## src/rtl/fetch_stage_pkg.sv

```systemverilog
// Shared types and sizes for the instruction-fetch stage.
// Optional perf counters in fetch_stage are enabled with FETCH_PERF_CNT_EN.
package fetch_stage_pkg;

    localparam int N             = 32;
    localparam int INST_MEM_SIZE = 256;
    localparam int MEM_CELL_SIZE = 8;

    localparam logic [N-1:0] WORD_BYTES    = N'(N / MEM_CELL_SIZE);
    localparam logic [N-1:0] INST_MEM_LAST = N'(INST_MEM_SIZE - (N / MEM_CELL_SIZE));

    typedef enum logic {
        RUN  = 1'b0,
        HALT = 1'b1
    } fetch_state_t;

    typedef struct packed {
        logic         valid;
        logic [N-1:0] instr;
        logic [N-1:0] pc;
        logic [N-1:0] pc4;
    } if_id_t;

    // A fetch is legal only for a word-aligned address that lies fully inside memory.
    function automatic logic fetch_legal(input logic [N-1:0] pc);
        return (pc[1:0] == 2'b00) && (pc <= INST_MEM_LAST);
    endfunction

endpackage

```

## src/rtl/fetch_stage_if.sv

```systemverilog
// Bundle of fetch-stage signals: hazard/redirect inputs, instruction memory port,
// IF/ID outputs, fault report and FSM state for observation.
interface fetch_stage_if;
    import fetch_stage_pkg::*;

    // if_id_valid_o qualifies the IF/ID fields; there is no ready, stall_i is the
    // only back-pressure and holds everything while high.
    logic         stall_i;
    logic         redirect_i;
    logic [N-1:0] redirect_pc_i;
    logic [N-1:0] imem_addr_o;
    logic [N-1:0] imem_instr_i;
    logic         if_id_valid_o;
    logic [N-1:0] if_id_instr_o;
    logic [N-1:0] if_id_pc_o;
    logic [N-1:0] if_id_pc4_o;
    logic         fault_o;
    logic [N-1:0] fault_pc_o;
    fetch_state_t state_o;

    modport master (
        input  stall_i, redirect_i, redirect_pc_i, imem_instr_i,
        output imem_addr_o, if_id_valid_o, if_id_instr_o, if_id_pc_o, if_id_pc4_o,
               fault_o, fault_pc_o, state_o
    );

    modport slave (
        output stall_i, redirect_i, redirect_pc_i, imem_instr_i,
        input  imem_addr_o, if_id_valid_o, if_id_instr_o, if_id_pc_o, if_id_pc4_o,
               fault_o, fault_pc_o, state_o
    );

endinterface

```

## src/rtl/fetch_stage_pc_reg.sv

```systemverilog
// Program counter register with next-PC select and fetch legality check.
module pc_reg
    import fetch_stage_pkg::*;
#(
    parameter logic [N-1:0] RESET_PC = '0
) (
    input  logic         clk,
    input  logic         rst,
    input  logic         halt_i,
    input  logic         stall_i,
    input  logic         redirect_i,
    input  logic [N-1:0] redirect_pc_i,
    output logic [N-1:0] pc_o,
    output logic [N-1:0] pc_plus4_o,
    output logic         legal_o
);

    logic [N-1:0] pc_q;
    logic [N-1:0] pc_d;

    assign pc_o       = pc_q;
    assign pc_plus4_o = pc_q + WORD_BYTES;
    assign legal_o    = fetch_legal(pc_q);

    // Redirect targets are taken unchecked; an illegal target faults once it is the PC.
    always_comb begin
        pc_d = pc_q;
        if (halt_i) begin
            pc_d = pc_q;
        end else if (redirect_i) begin
            pc_d = redirect_pc_i;
        end else if (stall_i || !legal_o) begin
            pc_d = pc_q;
        end else begin
            pc_d = pc_plus4_o;
        end
    end

    always_ff @(posedge clk) begin
        if (rst) begin
            pc_q <= RESET_PC;
        end else begin
            pc_q <= pc_d;
        end
    end

endmodule

```

## src/rtl/fetch_stage.sv

```systemverilog
// Instruction-fetch stage: RUN/HALT FSM, IF/ID pipeline register and fault capture.
// Define FETCH_PERF_CNT_EN to add saturating fetch/bubble counters.
module fetch_stage
    import fetch_stage_pkg::*;
#(
    parameter logic [N-1:0] RESET_PC = '0
) (
    input  logic              clk,
    input  logic              rst,
    fetch_stage_if.master     bus
`ifdef FETCH_PERF_CNT_EN
    ,
    output logic [31:0]       fetch_cnt_o,
    output logic [31:0]       bubble_cnt_o
`endif
);

    fetch_state_t state_q, state_d;
    if_id_t       if_id_q, if_id_d;
    logic         fault_q, fault_d;
    logic [N-1:0] fault_pc_q, fault_pc_d;

    logic [N-1:0] pc;
    logic [N-1:0] pc_plus4;
    logic         legal;
    logic         load;
    logic         bubble;

    pc_reg #(.RESET_PC(RESET_PC)) u_pc_reg (
        .clk           (clk),
        .rst           (rst),
        .halt_i        (state_q == HALT),
        .stall_i       (bus.stall_i),
        .redirect_i    (bus.redirect_i),
        .redirect_pc_i (bus.redirect_pc_i),
        .pc_o          (pc),
        .pc_plus4_o    (pc_plus4),
        .legal_o       (legal)
    );

    // In HALT everything holds; redirect beats stall, stall beats the legality check.
    always_comb begin
        state_d    = state_q;
        if_id_d    = if_id_q;
        fault_d    = fault_q;
        fault_pc_d = fault_pc_q;
        load       = 1'b0;
        bubble     = 1'b0;
        if (state_q == RUN) begin
            if (bus.redirect_i) begin
                if_id_d.valid = 1'b0;
                bubble        = 1'b1;
            end else if (bus.stall_i) begin
                bubble = 1'b1;
            end else if (!legal) begin
                state_d       = HALT;
                fault_d       = 1'b1;
                fault_pc_d    = pc;
                if_id_d.valid = 1'b0;
                bubble        = 1'b1;
            end else begin
                if_id_d.valid = 1'b1;
                if_id_d.instr = bus.imem_instr_i;
                if_id_d.pc    = pc;
                if_id_d.pc4   = pc_plus4;
                load          = 1'b1;
            end
        end
    end

    always_ff @(posedge clk) begin
        if (rst) begin
            state_q    <= RUN;
            if_id_q    <= '0;
            fault_q    <= 1'b0;
            fault_pc_q <= '0;
        end else begin
            state_q    <= state_d;
            if_id_q    <= if_id_d;
            fault_q    <= fault_d;
            fault_pc_q <= fault_pc_d;
        end
    end

    assign bus.imem_addr_o   = pc;
    assign bus.if_id_valid_o = if_id_q.valid;
    assign bus.if_id_instr_o = if_id_q.instr;
    assign bus.if_id_pc_o    = if_id_q.pc;
    assign bus.if_id_pc4_o   = if_id_q.pc4;
    assign bus.fault_o       = fault_q;
    assign bus.fault_pc_o    = fault_pc_q;
    assign bus.state_o       = state_q;

`ifdef FETCH_PERF_CNT_EN
    logic [31:0] fetch_cnt_q, fetch_cnt_d;
    logic [31:0] bubble_cnt_q, bubble_cnt_d;

    always_comb begin
        fetch_cnt_d  = fetch_cnt_q;
        bubble_cnt_d = bubble_cnt_q;
        if (load && (fetch_cnt_q != '1)) begin
            fetch_cnt_d = fetch_cnt_q + 32'd1;
        end
        if (bubble && (bubble_cnt_q != '1)) begin
            bubble_cnt_d = bubble_cnt_q + 32'd1;
        end
    end

    always_ff @(posedge clk) begin
        if (rst) begin
            fetch_cnt_q  <= '0;
            bubble_cnt_q <= '0;
        end else begin
            fetch_cnt_q  <= fetch_cnt_d;
            bubble_cnt_q <= bubble_cnt_d;
        end
    end

    assign fetch_cnt_o  = fetch_cnt_q;
    assign bubble_cnt_o = bubble_cnt_q;
`else
    logic unused_load_bubble;
    assign unused_load_bubble = load ^ bubble;
`endif

endmodule

```

## src/flat_wrapper.sv

```systemverilog
// flat-port wrapper written by rule: the top's interface ports become plain ports
module fetch_stage_flat import fetch_stage_pkg::*;
#(
    parameter logic [N-1:0] RESET_PC = '0
)
  (clk, rst, bus_stall_i, bus_redirect_i, bus_redirect_pc_i, bus_imem_instr_i, bus_imem_addr_o, bus_if_id_valid_o, bus_if_id_instr_o, bus_if_id_pc_o, bus_if_id_pc4_o, bus_fault_o, bus_fault_pc_o, bus_state_o);
  fetch_stage_if bus_i ();
  input  logic clk;
  input  logic rst;
  input wire logic [$bits(bus_i.stall_i)-1:0] bus_stall_i;
  input wire logic [$bits(bus_i.redirect_i)-1:0] bus_redirect_i;
  input wire logic [$bits(bus_i.redirect_pc_i)-1:0] bus_redirect_pc_i;
  input wire logic [$bits(bus_i.imem_instr_i)-1:0] bus_imem_instr_i;
  output wire logic [$bits(bus_i.imem_addr_o)-1:0] bus_imem_addr_o;
  output wire logic [$bits(bus_i.if_id_valid_o)-1:0] bus_if_id_valid_o;
  output wire logic [$bits(bus_i.if_id_instr_o)-1:0] bus_if_id_instr_o;
  output wire logic [$bits(bus_i.if_id_pc_o)-1:0] bus_if_id_pc_o;
  output wire logic [$bits(bus_i.if_id_pc4_o)-1:0] bus_if_id_pc4_o;
  output wire logic [$bits(bus_i.fault_o)-1:0] bus_fault_o;
  output wire logic [$bits(bus_i.fault_pc_o)-1:0] bus_fault_pc_o;
  output wire logic [$bits(bus_i.state_o)-1:0] bus_state_o;
  assign bus_i.stall_i = bus_stall_i;
  assign bus_i.redirect_i = bus_redirect_i;
  assign bus_i.redirect_pc_i = bus_redirect_pc_i;
  assign bus_i.imem_instr_i = bus_imem_instr_i;
  assign bus_imem_addr_o = bus_i.imem_addr_o;
  assign bus_if_id_valid_o = bus_i.if_id_valid_o;
  assign bus_if_id_instr_o = bus_i.if_id_instr_o;
  assign bus_if_id_pc_o = bus_i.if_id_pc_o;
  assign bus_if_id_pc4_o = bus_i.if_id_pc4_o;
  assign bus_fault_o = bus_i.fault_o;
  assign bus_fault_pc_o = bus_i.fault_pc_o;
  assign bus_state_o = bus_i.state_o;
  fetch_stage #(.RESET_PC(RESET_PC)) u_core (.clk(clk), .rst(rst), .bus(bus_i));
endmodule
```

## config.mk

```make
export PLATFORM = asap7
export DESIGN_NAME = fetch_stage_flat
export DESIGN_NICKNAME = d
export VERILOG_FILES = /design/src/rtl/fetch_stage_pkg.sv /design/src/rtl/fetch_stage_if.sv /design/src/rtl/fetch_stage_pc_reg.sv /design/src/rtl/fetch_stage.sv /design/src/flat_wrapper.sv
export SDC_FILE = /design/constraint.sdc
export NUM_CORES = 1
export LEC_CHECK = 0
export BUFFER_PORTS_ARGS = -buffer_cell BUFx2_ASAP7_75t_R
export CORE_ASPECT_RATIO = 1.25
export CORE_MARGIN = 1.5
export CORE_UTILIZATION = 42
export CORNER = WC
export CTS_CLUSTER_DIAMETER = 10
export DETAILED_ROUTE_END_ITERATION = 8
export PLACE_DENSITY = 0.72
export SLEW_MARGIN = 20
export SYNTH_ARGS = -nofsm -noshare
export SYNTH_HDL_FRONTEND = slang
export SYNTH_SLANG_ARGS = --single-unit
```

## constraint.sdc

```tcl
# times in ps, capacitances in fF
create_clock -name clk -period 860 [get_ports clk]
set_clock_uncertainty 20 [all_clocks]
set_input_delay 172 -clock clk [delete_from_list [all_inputs] [get_ports clk]]
set_output_delay 172 -clock clk [all_outputs]
set_load 5 [all_outputs]
```

# [Word-level counts from Yosys, hierarchy flattened]
# Index checks and enable logic that the tools add are counted.
[classes] shifts=0 eq_ne=2 n_lt_le_gt_ge=1 mux=10 n_reduce_logical=8 bitwise_logic=4 n_addsub=1 div=0 n_mul=0
[ops] cell="two-way mux 97 bit" count=1
[ops] cell="two-way mux 96 bit" count=1
[ops] cell="two-way mux 32 bit" count=2
[ops] cell="adder 32 x 3 -> 32 bit, second input constant" count=1
[ops] cell="<= comparator 32 x 8 -> 1 bit, second input constant" count=1
[ops] cell="AND reduction 4 bit" count=2
[ops] cell="two-way mux 1 bit" count=6
[ops] cell="NOT 1 bit" count=4
[ops] cell="AND reduction 2 bit" count=2
[ops] cell="logical NOT 2 bit" count=1
[ops] cell="!= test 2 x 1 -> 1 bit, second input constant" count=1
[ops] cell="!= test 2 bit, second input constant" count=1
[ops] cell="logical AND 1 bit" count=1
[ops] cell="logical NOT 1 bit" count=1
[ops] cell="logical OR 1 bit" count=1
[totals] out_inout_bits=163 ram_bits=0 mem_count=0 register_bits=163 inputBits=68 romBits=0 latchBits=0 elab_cells=34

# [Depth between registers and ports, before layout]
# Gate-level depths: netlist of the first run.
[depth] word_depth=6 depth_mapped=9 depth_no_buf=5

# [By module]
# From an unflattened synthesis of the first run, not the netlist that was laid out.
[unflattened] cells_unflattened=995 area_unflattened_um2=120.358
[modules_own_cells] module="fetch_stage" n_inst=1 area_per_inst_um2=88.340 seq_area_each_um2=38.200 cells_per_inst=717
[modules_own_cells] module="pc_reg" n_inst=1 area_per_inst_um2=32.018 seq_area_each_um2=9.331 cells_per_inst=278

# [Least setup slack after synthesis of the first run]
# No wires, ideal clock.
[synth_path] path_kind="in2reg" from="input bus_redirect_i" to="register u_core.if_id_q, in the netlist u_core.bus.if_id_pc_o[0]" setup_time_ps=29.9 required_time_ps=810.1 path_stages=7 path_slack_ps=322.4 t_arrival_ps=487.7 n_path_buf=3 path_cell_list="BUFx3 > OR2x2 > NOR2x1 > NAND3x2 > BUFx3 > BUFx3 > AND3x1"
[synth_via] elab_chain_len=2
[synth_lines] element="from (decl)" line_no="flat_wrapper.sv:11" rtl="input wire logic [$bits(bus_i.redirect_i)-1:0] bus_redirect_i;"
[synth_lines] element="NOT 1 bit (no line)"
[synth_lines] element="AND reduction 4 bit (no line)"
[synth_lines] element="to (signal assigned)" line_no="fetch_stage.sv:79" rtl="if_id_q <= if_id_d;"
[synth_lines] element="to (decl)" line_no="fetch_stage.sv:19" rtl="if_id_t if_id_q, if_id_d;"
# No other way between the ends.
# A chain may end at the register's enable or synchronous reset.

# [Worst setup path after layout of the first run]
[layout_path] from="register u_core.u_pc_reg.pc_q[8] (netlist: u_core.u_pc_reg.pc_o[8])" to="register u_core.fault_pc_q[7] (netlist: u_core.bus.fault_pc_o[7])"
[layout_via] elab_chain_len=4
[layout_lines] element="from (decl)" line_no="fetch_stage_pc_reg.sv:18" rtl="logic [N-1:0] pc_q;"
[layout_lines] element="from (signal assigned)" line_no="fetch_stage_pc_reg.sv:43" rtl="pc_q <= pc_d;"
[layout_lines] element="<= comparator 32 x 8 -> 1 bit" line_no="fetch_stage_pkg.sv:26" rtl="return (pc[1:0] == 2'b00) && (pc <= INST_MEM_LAST);"
[layout_lines] element="logical AND 1 bit" line_no="fetch_stage_pkg.sv:26"
[layout_lines] element="NOT 1 bit (no line)"
[layout_lines] element="AND reduction 4 bit (no line)"
[layout_lines] element="to (signal assigned)" line_no="fetch_stage.sv:81" rtl="fault_pc_q <= fault_pc_d;"
[layout_lines] element="to (decl)" line_no="fetch_stage.sv:21" rtl="logic [N-1:0] fault_pc_q, fault_pc_d;"
# No other way between the ends.

==> results by stage, run 1 <==
Run status:
- The run finished with clean final reports.

Clock tree:
- Clock-pin slew was measured on the worst setup and hold paths at 23 ps.
- For this design, the CTS-stage hold fixing added 0 buffers.
- For the worst-skew pair, the clock arrives at the later sink with an insertion delay of 125 ps.
- Clock tree synthesis inserted a total of 17 buffers.
- CTS placed an instance of BUFx4 at the clock tree root.
- The H-tree generated during clock tree synthesis spans 4 levels.
- In this run, post-CTS repair resized a total of 0 instances.
- The maximum clock path buffer count is 2.
- The number of setup buffers added after CTS is 0.
- The TritonCTS clock tree is done.
- Clock tree synthesis found a total of 161 sinks.

Worst setup path:
- The worst setup path is of the flip-flop to flip-flop kind.
- The launch point of the worst reg-to-reg path is u_core.u_pc_reg.pc_o[8].
- STA classifies the critical path startpoint as a flip-flop.
- The endpoint class of the critical path is a flip-flop.
- In this run the worst path has a maximum fanout of 42.
- The worst register-to-register path has a setup slack of 255 ps.
- In this design, the stage delay of the slowest critical-path cell is 125 ps.
- The timing startpoint of the critical path is u_core.u_pc_reg.pc_o[8].
- The signal on the critical path passes through AND4x1 -> AND4x2 -> AO21x2 -> BUFx5 -> NAND2x1 -> OA211x2.
- The required time reported for the critical path endpoint is 952 ps.
- The cell with the biggest individual delay on the critical path is DFFHQNx1.
- Data arrives at the worst endpoint at 697 ps.

Power and ir drop:
- The maximum VDD drop is 1.210 mV.
- For this design the ratio of total power to cell area is 3568 mW/mm^2.
- The analysis attributes to cell leakage a power of 1622 nW.

Global route:
- Entering global routing, the biggest net connects 82 pins.
- The total congestion overflow is 0.
- The wire length of the first global-routing pass is 3.349 mm.
- The total track usage is 7.688%.
- The number of global-route vias before repair came to 6351.

Die:
- The floorplan die area is 345.8 sq um.
- The placeable core region is 239.8 sq um.
- The starting density of the core is 42.52%.
- During I/O placement, the number of pins put on the boundary was 231.
- The total number of placement rows is 64.
- The die is 20.42 microns tall.
- From left edge to right edge, the die measures 16.94 microns.

STA:
- The final setup violation count is 0.
- The tightest slew margin relative to the limit is 31.65%.
- The minimum clock period after layout is 605.3 ps.
- The total negative setup slack is 0 ps.
- The final max-slew violation count came to 0.
- The final critical path takes up 70.38% of the cycle.
- The hold violation total from the final report came to 0.
- Setup repair after global routing left no endpoint under its margin.
- At the pin with the least slew margin, the transition time is 218.7 ps.
- The fmax is 1652 MHz.
- On the final layout, the worst hold slack is 60.23 ps.

Job:
- The max-capacitance violation count is 0.

Placed design:
- The count of buffers inserted at the top-level ports is 230.
- The placer's final routability congestion estimate is 0.5327.
- The post-DP HPWL is 1.641 mm.
- After detailed placement, the total cell area comes to 110.7 sq um.

Layout:
- The layout-stage area growth over the synthesis result is 14.80%.
- The number of antenna diodes in the final layout is 0.
- The most common cell after layout, fill and taps aside is BUFx2.
- After the last flow step, the layout net total stands at 1006.
- The fraction of layout cells with a size suffix above 1 is 41.31%.
- The library cells used most frequently in the layout, excluding fill and tap cells, are 237 x BUFx2, 164 x INVx1, 161 x DFFHQNx1, 80 x NAND2x1, 80 x OA211x2.
- The total non-filler cell area in the finished layout is 117.1 sq um.

Logic synthesis:
- Sorting the synthesized cells by area gives the leading types as DFFHQNx1 46%, OA211x2 9.2%, INVx1 7.1%, BUFx2 6.9%, NAND2x1 6.9%.
- The register bit total from synthesis is 161.
- The cell area that synthesis handed to floorplanning was 102.0 sq um.
- The synthesized net count is 887.
- The number of different library cells used by synthesis comes to 33.
- The top cell type's share of synthesized area is 46.04%.
- For this run, the number of Yosys warnings is 1.
- The average instance area after synthesis is 0.1245 sq um.
- In the synthesized netlist, the number of instances is 819.
- The synthesized design spends more area on one cell type than any other, namely DFFHQNx1.
- Of the synthesized area, sequential elements account for 46.04%.

Routing:
- The number of remaining DRC errors is 0.
- In this run the remaining antenna-violating nets after routing total 0.
- For this block, the routed nets add up to 2.214 mm of wire.
- The mean number of vias per cell is 6.343.
- In this run, the number of DRC markers left after iteration 0 of detailed routing was 151.
- The pre-antenna-repair detailed-routing pass consisted of 4 iterations.
- The number of vias after detailed routing is 6831.
- Dividing the detail-routed wire length by the instance count gives 2.056 microns.

Hold path:
- In this run the most critical hold path is launched from u_core.bus.fault_o.
- The path type of the worst min-delay path is flip-flop to flip-flop.
-- metal layers --
metal	track usage [%]	routed length, microns
M2	16.22	819
M3	14.50	1002
M4	3.435	219
M5	3.700	173
M6	0	0
M7	0	0
-- cell type report --
type                            instances  area [sq um]
Multi-Input combinational cell        353         35.23
Tap cell                              128         3.732
Sequential cell                       161         46.95
Fill cell                            1266         122.7
Inverter                              165         7.261
Clock inverter                          3        0.2770
Timing Repair Buffer                  240         17.76
Clock buffer                           27         5.861
-- synthesized netlist by cell type (all sizes together) --
library cell / n
AND2: 22
AND3: 67
AND4: 7
AND5: 1
AO21: 34
AO22: 2
AO32: 8
AOI21: 6
AOI211: 4
AOI22: 3
BUF: 140
DFFHQN: 161
INV: 165
NAND2: 80
NAND3: 1
NOR2: 11
OA21: 5
OA211: 80
OAI21: 4
OR2: 4
OR3: 4
OR4: 3
OR5: 4
XNOR2: 3
-- per-stage QoR --
step           cells  total power, mW  setup WS [ps]  utilization, %
2_1_floorplan    819           0.2394          322.4               -
3_3_place_gp    1045           0.2447          204.5           46.16
3_5_place_dp    1045           0.2449          198.7           46.16
4_1_cts         1075           0.4203          247.8           48.72
5_1_grt         1077           0.4281          231.7           48.81
6_report        1077           0.4177          254.7           48.81
-- critical path: cells and delay by family (launching register included) --
| family | cells | cell delay (ps) |
|---|---|---|
| AOI/OAI and AO/OA | 2 | 155 |
| buffers and inverters | 1 | 107 |
| DFF | 1 | 125 |
| and+or+nand+nor | 3 | 172 |
-- state kept, by name, indices dropped and copies added, names as in the netlist --
signal,flops
u_core.bus.state_o,1
u_core.bus.fault_o,1
u_core.u_pc_reg.pc_o,32
u_core.bus.if_id_instr_o,32
u_core.bus.fault_pc_o,32
u_core.bus.if_id_valid_o,1
u_core.bus.if_id_pc4_o,30
u_core.bus.if_id_pc_o,32
-- report_power, final --
group | total [mW] | switching [mW] | internal (mW)
registers | 0.188 | 0.00494 | 0.183
clock network | 0.179 | 0.0648 | 0.114
logic | 0.0508 | 0.0288 | 0.0209
-- logic make-up after synthesis --
family,count (synthesis),share of synthesized area (%)
compound gates,146,16.01
xor+xnor,3,0.4718
buf+inv,305,19.43
flops,161,46.04
simple gates,204,18.04
-- final timing paths --
kind / cells after the start / to
worst max-delay path: 6 / u_core.bus.fault_pc_o[7]
worst min-delay path: 1 / u_core.bus.fault_o
worst max register to register: 6 / u_core.bus.fault_pc_o[7]
worst min register to register: 1 / u_core.bus.fault_o
Note: power is estimated with default switching activity, not from simulation.
==> run 2, diff against run 1 <==
==> constraint.sdc (replaced) <==
# times in ps, capacitances in fF
create_clock -name clk -period 620 [get_ports clk]
set_clock_uncertainty 20 [all_clocks]
set_input_delay 124 -clock clk [delete_from_list [all_inputs] [get_ports clk]]
set_output_delay 124 -clock clk [all_outputs]
set_load 5 [all_outputs]
==> run 2 against run 1 <==
  * Total power increased by 33%
  * Flip-flop and latch count is the same
  * Highest routed layer unchanged
  * Design area increased by 0.52%
  * Largest cell class unchanged
  * First-iteration DRC count rose by 7.3%
  * Die area unchanged
==> results by stage, run 2 (synthesis results as in run 1) <==
Routing:
- The detailed-routing iteration count for the pre-antenna-repair pass is 4 (unchanged).
- The number of DRC markers after the initial detailed-route iteration is 162 (+7.3%).
- The number of vias after detailed routing came to 6843 (+0.18%).
- The mean number of vias per cell was 6.313 (-0.47%).
- The number of remaining DRC errors was 0 (unchanged).
- The average wire per cell in the routed design is 2.066 microns (+0.52%).
- The overall routed net length is 2.240 mm (+1.2%).
- The remaining antenna violation count came to 0 (unchanged).

Die:
- The placeable core region is 239.8 sq um (unchanged).
- The I/O pin count was 231 (unchanged).
- The floorplan die height came to 20.42 microns (unchanged).
- The die span in x is 16.94 microns (unchanged).
- The total number of placement rows came to 64 (unchanged).
- The starting density of the core was 42.52% (unchanged).
- The floorplan die area is 345.8 sq um (unchanged).

Clock tree:
- The number of buffers created by CTS was 17 (unchanged).
- The clock-pin slew reported for the worst setup and hold paths after clock tree synthesis is 28 ps (+6 ps).
- The count of cells resized by post-cts repair came to 0 (unchanged).
- The H-tree level count is 4 (unchanged).
- The TritonCTS clock tree is done.
- The clock latency at the later pin of the worst-skew pair is 126 ps (about the same).
- The number of setup buffers added after CTS is 0 (unchanged).
- Clock tree synthesis selected as its root buffer the cell BUFx4.
- The number of clock sinks was 161 (unchanged).
- The maximum clock path buffer count is 2 (unchanged).
- The hold buffer count at cts is 0 (unchanged).

STA:
- The fmax is 1942 MHz (+18%).
- The final cycle utilization of the critical path was 83.05% (+13 points).
- The hold violation total from the final report is 0 (unchanged).
- Setup repair after global routing left no endpoint under its margin.
- The final setup violation count came to 0 (unchanged).
- The total negative setup slack is 0 ps (unchanged).
- The slack of the critical path is 105.1 ps (-149.6 ps).
- The minimum clock period after layout is 514.9 ps (-90.42 ps).
- The tightest slew margin relative to the limit is 42.82% (+11 points).
- The final max-slew violation count was 0 (unchanged).
- The slew at the pin closest to its max-slew limit is 183.0 ps (-35.72 ps).

Layout:
- The number of antenna diodes is 0 (unchanged).
- The fraction of layout cells with a size suffix above 1 is 41.74% (+0.43 points).
- The number of nets in the final layout is 1011 (+0.50%).
- The area growth from synthesis to layout is 15.40%.
- The final design utilization was 49.07% (+0.26 points).
- The library cells used most frequently in the layout, excluding fill and tap cells, are 239 x BUFx2, 164 x INVx1, 161 x DFFHQNx1, 80 x NAND2x1, 80 x OA211x2.
- Leaving out fill and tap cells, the most frequent cell in the layout is BUFx2.

Worst setup path:
- The critical-path maximum fanout is 26 (-38%).
- The required time reported for the critical path endpoint came to 715 ps (-236 ps).
- STA classifies the critical path startpoint as a flip-flop.
- The startpoint-to-endpoint class of the critical path is flip-flop to flip-flop.
- The reg-to-reg setup timing slack is 105 ps (-150 ps).
- The timing startpoint of the critical path is u_core.u_pc_reg.pc_o[9].
- The data arrival time of the critical path was 610 ps (-87 ps).
- STA classifies the critical path endpoint as a flip-flop.
- The worst register-to-register path begins at u_core.u_pc_reg.pc_o[9].

Power and ir drop:
- The maximum VDD drop came to 1.885 mV (+56%).
- The overall power after layout was 0.5535 mW (+33%).
- The power per unit of standard cell area came to 4704 mW/mm^2 (+32%).
- The leakage power summed over all cells is 1610 nW (-0.74%).

Global route:
- The total track usage is 7.824% (+0.14 points).
- The maximum number of pins on one net before global-route repair is 68 (-17%).
- The number of global-route vias before repair was 6487 (+2.1%).
- The wire length of the first global-routing pass is 3.418 mm (+2.1%).
- The total congestion overflow is 0 (unchanged).

Run status:
- The run finished with clean final reports.

Hold path:
- The hold path startpoint is bus_imem_instr_i[23].
- The path type of the worst min-delay path is primary input to flip-flop.

Placed design:
- The post-place setup slack is 92.22 ps (-106.4 ps).
- The post-DP HPWL is 1.671 mm (+1.8%).
- The placer's final routability congestion estimate was 0.5436 (+2.0%).
- The count of buffers inserted at the top-level ports is 230 (unchanged).

Job:
- The max-capacitance violation count came to 0 (unchanged).
run 2: cell count changes in the layout (fill, tap and decap cells not counted), moves of 2 or more:
cell | previous run | this run
BUFx6f | 1 | 3
BUFx5 | 2 | 4
BUFx24 | 4 | 1
CKINVDCx5p33 | 0 | 3
BUFx4f | 3 | 0
BUFx2 | 237 | 239
run 2: power breakdown:
group	internal, mW	switching [mW]	total [mW]
Clock	0.123	0.0992	0.222
Sequential	0.253	0.00622	0.260
Combinational	0.0295	0.0408	0.0714
run 2: area by class of cell:
class | instances | area (sq um)
multi-input cells | 353 | 35.23
inverters | 165 | 7.261
well taps | 128 | 3.732
repair buffers | 245 | 18.27
clock inverters | 10 | 1.881
flip-flops and latches | 161 | 46.95
fillers | 1265 | 122.1
clock buffers | 22 | 4.359
run 2: final timing paths:
kind	endpoint	depth (start not counted)
setup / recovery	u_core.bus.fault_pc_o[21]	6
hold / removal	u_core.bus.if_id_instr_o[23]	2
setup reg to reg	u_core.bus.fault_pc_o[21]	6
hold reg to reg	u_core.bus.fault_o	1
run 2: metal layers:
layer  share of wire, %  vias to the layer above  wire length (microns)  global-route usage, %
M1                    -                     2768                      -                      -
M2                   38                     3534                    860                  16.65
M3                   45                      390                   1018                  14.95
M4                  8.3                      151                    187                  3.081
M5                  7.7                        0                    173                  3.793
M6                    0                        0                      0                      0
M7                    0                        -                      0                      0
run 2: critical path, stage by stage (launching register included):
cell      delay [ps]
DFFHQNx1         101
AND4x1            57
AND4x2            77
AO21x2            94
BUFx6f            70
NAND2x1           19
OA211x2           55
run 2: per-stage QoR:
| stage | instances | cell area [sq um] | hold slack, ps |
|---|---|---|---|
| after global routing | 1084 | 117.7 | 16.81 |
| after global placement | 1052 | 111.4 | 60.14 |
| final | 1084 | 117.7 | 26.32 |
| after CTS | 1084 | 117.7 | 22.20 |
| after floorplan | 819 | 102.0 | 56.62 |
| after detailed placement | 1052 | 111.4 | 60.30 |
==> run 3, diff against run 2 <==
==> constraint.sdc (replaced) <==
# times in ps, capacitances in fF
create_clock -name clk -period 496 [get_ports clk]
set_clock_uncertainty 20 [all_clocks]
set_input_delay 99.2 -clock clk [delete_from_list [all_inputs] [get_ports clk]]
set_output_delay 99.2 -clock clk [all_outputs]
set_load 5 [all_outputs]
==> run 3 against run 2 <==
  * Clock power rose by 32%
  * Final cell count up 3.9%
  * Non-clock buffer count grew 44
  * Total power grew 29%
  * Setup slack worse by 75 ps
  * Global-route usage about the same
  * First-iteration DRC count up 19%
  * Critical endpoint is now u_core.bus.if_id_pc_o[7]
  * Largest cell class unchanged
==> results by stage, run 3 (synthesis results as in run 1) <==
Run status:
- The flow ran to the end, and the final reports show no timing, DRC or antenna violations.

Layout:
- In the layout the commonest cells are 277 x BUFx2, 164 x INVx1, 161 x DFFHQNx1, 80 x NAND2x1, 80 x OA211x2.
- Leaving out fill and tap cells, the most frequent cell in the layout is BUFx2.
- The fraction of layout cells with a size suffix above 1 is 44.19% (+2.5 points).
- The number of antenna diodes is 0 (unchanged).
- The final cell count without fillers is 1126 (+3.9%).
- Compared with the post-synthesis result, the final layout area differs by 18.26%.
- The number of nets in the final layout came to 1055 (+4.4%).

Power and ir drop:
- The maximum VDD drop is 2.348 mV (+25%).
- The power per unit of standard cell area came to 5902 mW/mm^2 (+25%).
- The leakage power summed over all cells is 1671 nW (+3.8%).

Clock tree:
- The clock-pin slew reported for the worst setup and hold paths after clock tree synthesis came to 24 ps (-4 ps).
- The TritonCTS clock tree is done.
- The clock latency at the later pin of the worst-skew pair is 126 ps (about the same).
- The maximum clock path buffer count is 2 (unchanged).
- The cell sitting at the root of the clock tree is a BUFx4.
- The number of buffers created by CTS is 17 (unchanged).
- The H-tree level count is 4 (unchanged).
- The number of clock sinks came to 161 (unchanged).
- The count of cells resized by post-cts repair is 0 (unchanged).

STA:
- The final cycle utilization of the critical path is 94.01% (+11 points).
- Setup repair after global routing left no endpoint under its margin.
- The final setup violation count came to 0 (unchanged).
- The final max-slew violation count is 0 (unchanged).
- The total negative setup slack came to 0 ps (unchanged).
- The hold violation total from the final report is 0 (unchanged).
- The slew at the pin closest to its max-slew limit is 161.7 ps (-21.30 ps).
- The minimum clock period after layout is 466.3 ps (-48.59 ps).
- The tightest slew margin relative to the limit was 49.47% (+6.7 points).
- The fmax is 2145 MHz (+10%).

Die:
- The total number of placement rows is 64 (unchanged).
- The starting density of the core is 42.52% (unchanged).
- The floorplan die height is 20.42 microns (unchanged).
- The I/O pin count came to 231 (unchanged).
- The floorplan die area is 345.8 sq um (unchanged).
- The die span in x is 16.94 microns (unchanged).
- The placeable core region is 239.8 sq um (unchanged).

Hold path:
- In this run the worst hold path is classified as primary input to flip-flop.

Routing:
- The mean number of vias per cell is 6.273 (-0.63%).
- The detailed-routing iteration count for the pre-antenna-repair pass is 4 (unchanged).
- The number of vias after detailed routing was 7063 (+3.2%).
- The overall routed net length is 2.281 mm (+1.8%).
- The average wire per cell in the routed design is 2.026 microns (-2.0%).
- The remaining antenna violation count was 0 (unchanged).
- The number of DRC markers after the initial detailed-route iteration is 192 (+19%).
- The sum of routed wire segments on M2 is 858 microns (-0.23%).
- The number of remaining DRC errors is 0 (unchanged).
- The total M4 wirelength after detailed routing is 206 microns (+10%).
- The M3 wire length was 1.021 mm (+0.29%).

Global route:
- M2 is the most crowded layer.
- The M2 track utilization from global routing came to 16.58% (-0.068 points).
- The global-route M3 utilization is 14.77% (-0.17 points).
- The number of global-route vias before repair was 6607 (+1.8%).
- The wire length of the first global-routing pass is 3.420 mm (about the same).
- The M4 track demand over resource came to 3.047% (-0.034 points).
- The total congestion overflow was 0 (unchanged).
- The maximum number of pins on one net before global-route repair is 50 (-26%).
- The total track usage is 7.819% (about the same).

Worst setup path:
- The data arrival time of the critical path is 560 ps (-50 ps).
- The required time reported for the critical path endpoint is 590 ps (-125 ps).
- The element type at the critical path start is a flip-flop.
- The critical-path maximum fanout is 17 (-35%).
- Traced cell by cell, the critical path runs through AND4x1 -> AND4x2 -> AND3x1 -> BUFx3 -> NAND2x1 -> OA211x2.
- The startpoint-to-endpoint class of the critical path is flip-flop to flip-flop.
- The slowest stage of the critical path belongs to the cell DFFHQNx1.
- STA classifies the critical path endpoint as a flip-flop.
- The critical path's largest stage delay is 101 ps (about the same).

Placed design:
- The placer's final routability congestion estimate came to 0.5353 (-1.5%).
- The count of buffers inserted at the top-level ports is 230 (unchanged).
- The post-DP HPWL is 1.697 mm (+1.6%).
- The cell count after placement is 1064 (+1.1%).

Job:
- The max-capacitance violation count is 0 (unchanged).
## run 3: worst max-delay path, delay by kind of cell (launching register included)
| family | cells | cell delay, ps |
|---|---|---|
| AND/OR/NAND/NOR | 4 | 213 |
| flip-flops | 1 | 101 |
| buffers and inverters | 1 | 63 |
| AO/OA/AOI/OAI | 1 | 55 |
## run 3: final cells by class
| cell class | instances | area [sq um] |
|---|---|---|
| tap | 128 | 3.732 |
| multi-input combinational | 353 | 35.23 |
| clock inverter | 4 | 0.3645 |
| inverter | 165 | 7.261 |
| timing repair buffer | 289 | 21.68 |
| fill | 1267 | 119.2 |
| sequential | 161 | 46.95 |
| clock buffer | 26 | 5.380 |
## run 3: power breakdown
part | leakage (nW) | switching [mW] | internal [mW]
clock network | 117 | 0.112 | 0.180
registers | 416 | 0.00643 | 0.317
logic | 1140 | 0.0536 | 0.0407
total | 1670 | 0.172 | 0.538
## run 3: final timing paths
check	start	slack, ps	endpoint	cells past startpoint
max	u_core.u_pc_reg.pc_o[10]	30	u_core.bus.if_id_pc_o[7]	6
min	bus_redirect_pc_i[1]	8	u_core.u_pc_reg.pc_o[1]	2
max reg2reg	u_core.u_pc_reg.pc_o[10]	30	u_core.bus.if_id_pc_o[7]	6
min reg2reg	u_core.bus.fault_o	60	u_core.bus.fault_o	1
## run 3: layer usage
layer	share of wire, %	vias to the layer above
M2	38	3633
M4	9.0	145
M6	0	0
M7	0	-
M5	8.5	0
M1	-	2854
M3	45	431
## run 3: stage by stage
| stage | total power [mW] | hold slack [ps] | area [sq um] | setup WS, ps | utilization (%) |
|---|---|---|---|---|---|
| after CTS | 0.7152 | 0.01639 | 119.7 | 24.94 | 49.92 |
| final | 0.7118 | 8.047 | 120.6 | 29.70 | 50.29 |
| after global routing | 0.7310 | 1.297 | 120.6 | 11.12 | 50.29 |
| after floorplan | 0.4140 | 56.62 | 102.0 | 18.21 | - |
| after detailed placement | 0.4260 | 60.14 | 112.5 | 36.76 | 46.92 |
| after global placement | 0.4258 | 60.36 | 112.5 | 31.54 | 46.92 |
## run 3: timing repair
item | CTS | global route
hold endpoints to repair | 20 | 12
hold buffers | 20 | 12
setup buffers | 0 | 0
